File: src/rtl/matrix_scan.sv
// matrix_scan
//   Loads a matrix of up to 2**R_WIDTH x 2**C_WIDTH elements in row-major
//   order, then streams it back out in one of four scan orders: row-major,
//   column-major, clockwise spiral or counter-clockwise spiral. Loading and
//   draining never overlap: the input side is ready only while idle or
//   loading, and the output side is valid only while draining.
//
// Ports
//   clk            rising-edge clock
//   rstn           asynchronous active-low reset
//   row_m1/col_m1  matrix dimensions minus one, sampled on the first beat
//   mode           0 row-major, 1 column-major, 2 spiral CW, 3 spiral CCW
//   data_in*       load stream (valid/ready handshake)
//   data_out*      scan stream (valid/ready handshake), last marks final beat
//   busy           high while loading or draining
module matrix_scan #(
  parameter int DATA_WIDTH = 8,
  parameter int R_WIDTH    = 3,
  parameter int C_WIDTH    = 3
) (
  input  logic                  clk,
  input  logic                  rstn,
  input  logic [R_WIDTH-1:0]    row_m1,
  input  logic [C_WIDTH-1:0]    col_m1,
  input  logic [1:0]            mode,
  input  logic [DATA_WIDTH-1:0] data_in,
  input  logic                  data_in_valid,
  output logic                  data_in_rdy,
  output logic [DATA_WIDTH-1:0] data_out,
  output logic                  data_out_valid,
  input  logic                  data_out_rdy,
  output logic                  data_out_last,
  output logic                  busy
);

  localparam int ADDR_W = R_WIDTH + C_WIDTH;
  localparam int CNT_W  = R_WIDTH + C_WIDTH + 1;
  localparam int DEPTH  = 1 << ADDR_W;

  localparam logic [R_WIDTH-1:0] R_ONE = R_WIDTH'(1);
  localparam logic [C_WIDTH-1:0] C_ONE = C_WIDTH'(1);
  localparam logic [CNT_W-1:0]   N_ONE = CNT_W'(1);

  typedef enum logic [1:0] {IDLE, LOAD, DRAIN} state_t;
  typedef enum logic [1:0] {L2R, U2D, R2L, D2U} dir_t;

  state_t               state_reg, state_next;
  dir_t                 dir_reg, dir_next;
  logic [1:0]           mode_reg, mode_next;
  logic [R_WIDTH-1:0]   row_lim_reg, row_lim_next;
  logic [C_WIDTH-1:0]   col_lim_reg, col_lim_next;
  logic [R_WIDTH-1:0]   wr_r_reg, wr_r_next;
  logic [C_WIDTH-1:0]   wr_c_reg, wr_c_next;
  logic [R_WIDTH-1:0]   rd_r_reg, rd_r_next;
  logic [C_WIDTH-1:0]   rd_c_reg, rd_c_next;
  logic [R_WIDTH-1:0]   top_reg, top_next, bottom_reg, bottom_next;
  logic [C_WIDTH-1:0]   left_reg, left_next, right_reg, right_next;
  logic [CNT_W-1:0]     count_reg, count_next;
  logic                 in_rdy_reg, in_rdy_next;

  logic [DATA_WIDTH-1:0] mem [DEPTH];

  logic                 in_fire;
  logic                 out_fire;
  logic                 cw;
  logic [R_WIDTH-1:0]   row_lim;
  logic [C_WIDTH-1:0]   col_lim;
  logic [CNT_W-1:0]     total;

  assign in_fire  = data_in_valid && in_rdy_reg;
  assign out_fire = (state_reg == DRAIN) && data_out_rdy;
  assign cw       = !mode_reg[0];

  // On the first beat the dimensions come straight from the ports; they are
  // captured into the limit registers on that same edge.
  assign row_lim = (state_reg == IDLE) ? row_m1 : row_lim_reg;
  assign col_lim = (state_reg == IDLE) ? col_m1 : col_lim_reg;
  assign total   = (CNT_W'(row_m1) + N_ONE) * (CNT_W'(col_m1) + N_ONE);

  always_ff @(posedge clk or negedge rstn) begin
    if (!rstn) begin
      state_reg   <= IDLE;
      dir_reg     <= L2R;
      mode_reg    <= '0;
      row_lim_reg <= '0;
      col_lim_reg <= '0;
      wr_r_reg    <= '0;
      wr_c_reg    <= '0;
      rd_r_reg    <= '0;
      rd_c_reg    <= '0;
      top_reg     <= '0;
      bottom_reg  <= '0;
      left_reg    <= '0;
      right_reg   <= '0;
      count_reg   <= '0;
      in_rdy_reg  <= 1'b0;
    end else begin
      state_reg   <= state_next;
      dir_reg     <= dir_next;
      mode_reg    <= mode_next;
      row_lim_reg <= row_lim_next;
      col_lim_reg <= col_lim_next;
      wr_r_reg    <= wr_r_next;
      wr_c_reg    <= wr_c_next;
      rd_r_reg    <= rd_r_next;
      rd_c_reg    <= rd_c_next;
      top_reg     <= top_next;
      bottom_reg  <= bottom_next;
      left_reg    <= left_next;
      right_reg   <= right_next;
      count_reg   <= count_next;
      in_rdy_reg  <= in_rdy_next;
    end
  end

  // Storage is never reset; a write can only happen while the input is ready,
  // so the drain phase cannot disturb it.
  always_ff @(posedge clk) begin
    if (in_fire) begin
      mem[{wr_r_reg, wr_c_reg}] <= data_in;
    end
  end

  always_comb begin
    state_next   = state_reg;
    dir_next     = dir_reg;
    mode_next    = mode_reg;
    row_lim_next = row_lim_reg;
    col_lim_next = col_lim_reg;
    wr_r_next    = wr_r_reg;
    wr_c_next    = wr_c_reg;
    rd_r_next    = rd_r_reg;
    rd_c_next    = rd_c_reg;
    top_next     = top_reg;
    bottom_next  = bottom_reg;
    left_next    = left_reg;
    right_next   = right_reg;
    count_next   = count_reg;

    case (state_reg)
      IDLE, LOAD: begin
        if (in_fire) begin
          if (state_reg == IDLE) begin
            mode_next    = mode;
            row_lim_next = row_m1;
            col_lim_next = col_m1;
            count_next   = total;
            top_next     = '0;
            left_next    = '0;
            bottom_next  = row_m1;
            right_next   = col_m1;
            dir_next     = (mode == 2'd3) ? U2D : L2R;
            rd_r_next    = '0;
            rd_c_next    = '0;
            state_next   = LOAD;
          end
          if (wr_r_reg == row_lim && wr_c_reg == col_lim) begin
            state_next = DRAIN;
          end else if (wr_c_reg == col_lim) begin
            wr_c_next = '0;
            wr_r_next = wr_r_reg + R_ONE;
          end else begin
            wr_c_next = wr_c_reg + C_ONE;
          end
        end
      end

      DRAIN: begin
        if (out_fire) begin
          count_next = count_reg - N_ONE;
          if (count_reg == N_ONE) begin
            // Final element: return to a clean idle state.
            state_next  = IDLE;
            dir_next    = L2R;
            wr_r_next   = '0;
            wr_c_next   = '0;
            rd_r_next   = '0;
            rd_c_next   = '0;
            top_next    = '0;
            bottom_next = '0;
            left_next   = '0;
            right_next  = '0;
          end else begin
            case (mode_reg)
              2'd0: begin
                if (rd_c_reg == col_lim_reg) begin
                  rd_c_next = '0;
                  rd_r_next = rd_r_reg + R_ONE;
                end else begin
                  rd_c_next = rd_c_reg + C_ONE;
                end
              end
              2'd1: begin
                if (rd_r_reg == row_lim_reg) begin
                  rd_r_next = '0;
                  rd_c_next = rd_c_reg + C_ONE;
                end else begin
                  rd_r_next = rd_r_reg + R_ONE;
                end
              end
              default: begin
                // Spiral: walk in the current direction until the matching
                // bound is reached, then turn, shrinking the bound of the leg
                // just completed and stepping onto the first cell of the next.
                case (dir_reg)
                  L2R: begin
                    if (rd_c_reg != right_reg) begin
                      rd_c_next = rd_c_reg + C_ONE;
                    end else if (cw) begin
                      top_next  = top_reg + R_ONE;
                      dir_next  = U2D;
                      rd_r_next = rd_r_reg + R_ONE;
                    end else begin
                      bottom_next = bottom_reg - R_ONE;
                      dir_next    = D2U;
                      rd_r_next   = rd_r_reg - R_ONE;
                    end
                  end
                  U2D: begin
                    if (rd_r_reg != bottom_reg) begin
                      rd_r_next = rd_r_reg + R_ONE;
                    end else if (cw) begin
                      right_next = right_reg - C_ONE;
                      dir_next   = R2L;
                      rd_c_next  = rd_c_reg - C_ONE;
                    end else begin
                      left_next = left_reg + C_ONE;
                      dir_next  = L2R;
                      rd_c_next = rd_c_reg + C_ONE;
                    end
                  end
                  R2L: begin
                    if (rd_c_reg != left_reg) begin
                      rd_c_next = rd_c_reg - C_ONE;
                    end else if (cw) begin
                      bottom_next = bottom_reg - R_ONE;
                      dir_next    = D2U;
                      rd_r_next   = rd_r_reg - R_ONE;
                    end else begin
                      top_next  = top_reg + R_ONE;
                      dir_next  = U2D;
                      rd_r_next = rd_r_reg + R_ONE;
                    end
                  end
                  default: begin // D2U
                    if (rd_r_reg != top_reg) begin
                      rd_r_next = rd_r_reg - R_ONE;
                    end else if (cw) begin
                      left_next = left_reg + C_ONE;
                      dir_next  = L2R;
                      rd_c_next = rd_c_reg + C_ONE;
                    end else begin
                      right_next = right_reg - C_ONE;
                      dir_next   = R2L;
                      rd_c_next  = rd_c_reg - C_ONE;
                    end
                  end
                endcase
              end
            endcase
          end
        end
      end

      default: state_next = IDLE;
    endcase

    in_rdy_next = (state_next != DRAIN);
  end

  // The read address is registered and storage is frozen while draining, so
  // data_out holds steady through any output stall.
  assign data_out       = mem[{rd_r_reg, rd_c_reg}];
  assign data_out_valid = (state_reg == DRAIN);
  assign data_out_last  = data_out_valid && (count_reg == N_ONE);
  assign data_in_rdy    = in_rdy_reg;
  assign busy           = (state_reg != IDLE);

endmodule

File: config.mk
export PLATFORM = ihp-sg13g2
export DESIGN_NAME = matrix_scan
export DESIGN_NICKNAME = d
export VERILOG_FILES = /design/src/rtl/matrix_scan.sv
export SDC_FILE = /design/constraint.sdc
export NUM_CORES = 1
export LEC_CHECK = 0
export BUFFER_PORTS_ARGS = -buffer_cell sg13g2_buf_2
export CORE_AREA = 25 25 372 288
export CTS_CLUSTER_SIZE = 8
export DETAILED_ROUTE_END_ITERATION = 7
export DIE_AREA = 0 0 397 313
export PLACE_DENSITY_LB_ADDON = 0.25
export SLEW_MARGIN = 20
export SYNTH_ARGS = -nofsm -noshare
export SYNTH_HDL_FRONTEND = slang
export SYNTH_SLANG_ARGS = --single-unit
File: constraint.sdc
create_clock -name clk -period 1.84 [get_ports clk]
set_clock_uncertainty 0.2 [all_clocks]
set_input_delay 0.368 -clock clk [delete_from_list [all_inputs] [get_ports clk]]
set_output_delay 0.368 -clock clk [all_outputs]
set_load 0.05 [all_outputs]
==> impl_metrics.py <==
metrics = {
    "route": {
        "ant_nets": 0,
        "drt_iter0_markers": 935,
        "vias_per_cell": 6.21,
        "dr_total_vias": 17700,
        "drc": 0,
        "wl_per_cell_um": 34.6,
        "wl_um": 98500,
        "first_pass_iters": 4,
    },
    "hold_path": {
        "hold_path_class": "input port to flip-flop",
        "worstHoldStart": "data_in[2]",
        "worstHoldEndpoint": "mem[43][2]",
        "hold_depth": 2,
    },
    "worst_setup_path": {
        "path_class": "flip-flop to primary output",
        "start_kind": "flip-flop",
        "critPathMaxFanout": 5,
        "reg2regPathDepth": 10,
        "crit_required_ns": 1.27,
        "critPathBufInv": 4,
        "crit_chain": "buf_2 -> buf_8 -> mux4_1 -> o21ai_1 -> a21o_1 -> a22oi_1 -> o21ai_1 -> o21ai_1 -> buf_2 -> buf_2",
        "r2r_end": "rd_r_reg[1]",
        "max_stage_delay_ns": 0.25,
        "critPathSlowestCell": "mux4_1",
        "cp.arrival_ns": 1.89,
        "timing.rr.start": "rd_c_reg[1]",
        "crit_family": "compound AO/OA/AOI/OAI gates",
        "crit_path_end_kind": "primary output",
        "r2r_slack_ns": 0.03,
    },
    "final_layout": {
        "drive_gt1_share_pct": 12.3,
        "post-route-util_pct": 67.5,
        "register_area_sq_um": 27200,
        "final_area_sq_um": 61000,
        "fill_cells": 3800,
        "multiInputGateArea_sq_um": 20300,
        "nets": 2858,
        "area_growth_pct": 22.0,
        "largest_register_ffs": 512,
        "diodes": 0,
    },
    "clocking": {
        "clock-sinks": 556,
        "clk_latency_ns": 0.33,
        "clockBufferDepth": 3,
        "cts_buffers": 87,
        "htreeDepth": 4,
        "cts_tree": "done",
        "clock-root-buffer": "buf_16",
        "path_clk_slew_ns": 0.02,
    },
    "global_routing": {
        "grt-busiest-layer": "Metal2",
        "use_metal4_pct": 0.175,
        "antenna_found_initial": 0,
        "grt_pass1_wl_um": 147000,
        "grt_pass1_vias": 19100,
        "gr-usage-all-layers_pct": 10.1,
        "grt_overflow": 0,
        "use_metal2_pct": 23.5,
        "grt_max_degree": 17,
        "grtUsagemetal3_pct": 17.4,
    },
    "sta": {
        "period_share_pct": 133,
        "slew_headroom_pct": 85.1,
        "postLayoutSetupSlackWorst_ns": -0.615,
        "fmax_ghz": 0.407,
        "finalSetupViolCount": 8,
        "finalCriticalPeriod_ns": 2.45,
        "drv_fanout": 1,
        "hold_viol": 0,
        "rsz0062_at_grt": "true",
        "final_max_slew_viol_count": 0,
        "tightest_slew_ns": 0.373,
        "setup_tns_ns": -4.39,
    },
    "yosys": {
        "yosys.area.top_type": "dfrbpq_1",
        "synthFlopType": "dfrbpq_1",
        "yosysSeqAreaShare_pct": 54.4,
        "yosys_warnings": 1,
        "yosys-top-cells-area": "dfrbpq_1 (54%), mux2_1 (20%), mux4_1 (11%)",
        "synth_cells": 2048,
        "yosysUniqueCellTypes": 39,
        "syn_avg_cell_area_sq_um": 24.4,
        "synth-seq-cells": 556,
        "yosysTopAreaCellShare_pct": 54.4,
        "synth.cell_area_sq_um": 50000,
    },
    "run_status": {
        "violations": "max-fanout violations, negative setup slack",
        "status": "finished, violations left",
    },
    "floorplan": {
        "n_tap_cell": 0,
        "pin_count": 32,
        "die_y_um": 313,
        "die_w_um": 397,
        "fp-row-count": 69,
        "start_util_pct": 55.4,
        "design.core.area_sq_um": 90400,
        "die-area_sq_um": 124000,
    },
    "place": {
        "place_hpwl_um": 73500,
        "globalplace.congestion": 0.466,
        "io_buffer_count": 31,
        "place_ws_ns": -0.473,
        "placed_area_sq_um": 56000,
    },
    "power": {
        "powerDensity_nw_per_um2": 655,
        "p_leak_nw": 2330,
        "vdd_drop_max_uv": 12400,
        "fin_total_pwr_mw": 40.0,
    },
    "flow_run": {
        "drv_cap": 0,
    },
}
-- how the worst max path moves through the flow --
| stage | startpoint | endpoint | slack, ns | depth (start not counted) |
|---|---|---|---|---|
| CTS | rd_c_reg[0] | data_out[6] | -0.66 | 10 |
| global placement | rd_r_reg[0] | data_out[2] | -0.47 | 9 |
| finish | rd_c_reg[0] | data_out[0] | -0.61 | 10 |
| detailed placement | rd_r_reg[0] | data_out[2] | -0.47 | 9 |
| floorplan | rd_c_reg[0] | data_out[6] | -0.08 | 9 |
| global route | rd_c_reg[1] | data_out[6] | -0.75 | 10 |
-- stage by stage --
step / hold slack, ns / cells
after global routing: 0.00878 / 2847
after CTS: 0.00142 / 2833
final: 0.0585 / 2847
after detailed placement: 0.109 / 2724
after global placement: 0.0963 / 2724
after floorplan: 0.0809 / 2559
-- cells by family after synthesis --
| family | count (synthesis) | synth area share (%) |
|---|---|---|
| buffers and inverters | 271 | 5.05 |
| xor gates and xnor gates | 30 | 0.870 |
| and+or+nand+nor | 332 | 5.67 |
| muxes | 687 | 30.6 |
| AOI/OAI and AO/OA | 171 | 3.39 |
| DFF | 556 | 54.4 |
| other | 1 | 0.0145 |
-- report_power, final --
group          internal, mW  switching, mW
Clock                  7.65           3.76
Sequential             21.0           1.30
Combinational          3.59           2.69
-- cells in the final DEF (no fill, tap or decap), types with 5 or more instances in the layout --
master,Yosys,layout
dfrbpq_1,556,553
mux2_1,545,545
tiehi,1,512
buf_1,103,209
mux4_1,142,142
nor2_1,121,117
buf_16,1,107
buf_2,101,99
o21ai_1,83,83
buf_8,11,68
nand2_1,55,54
buf_4,28,46
a21oi_1,46,42
inv_1,25,25
nand3_1,23,23
nand2b_1,24,23
a22oi_1,18,18
nor3_1,19,18
or2_1,18,18
nor2b_1,17,17
xnor2_1,16,16
xor2_1,14,14
a221oi_1,12,12
and2_1,12,12
nand4_1,11,11
a21o_1,10,10
nor4_1,10,8
a21oi_2,2,6
nand3b_1,5,5
nor2_2,1,5
-- cell usage after synthesis (14+ instances only) --
| cell | n |
|---|---|
| dfrbpq_1 | 556 |
| mux2_1 | 545 |
| mux4_1 | 142 |
| nor2_1 | 121 |
| buf_1 | 103 |
| buf_2 | 101 |
| o21ai_1 | 83 |
| nand2_1 | 55 |
| a21oi_1 | 46 |
| buf_4 | 28 |
| inv_1 | 25 |
| nand2b_1 | 24 |
| nand3_1 | 23 |
| nor3_1 | 19 |
| a22oi_1 | 18 |
| or2_1 | 18 |
| nor2b_1 | 17 |
| xnor2_1 | 16 |
| xor2_1 | 14 |
-- layer usage --
layer / share of wire (%) / wire length [um]
Metal5: 0.038 / 37
Metal3: 47 / 46400
Metal2: 51 / 49800
Metal4: 2.4 / 2330
-- final cells by class --
cell class / instances / area share [%]
Sequential cell: 556 / 44.6
Multi-Input combinational cell: 1220 / 33.3
Timing Repair Buffer: 434 / 8.48
Clock buffer: 97 / 7.21
Tie cell: 512 / 6.09
Inverter: 27 / 0.247
Clock inverter: 1 / 0.0178
-- repair_timing --
action,in CTS,in global routing
pin swaps,9,21
setup buffers,9,14
resized for setup,42,18
endpoints found under the hold margin,2,0
hold buffers,2,0
cloned,0,0
setup endpoints to repair,22,20
Note: power is estimated with default switching activity, not from simulation.
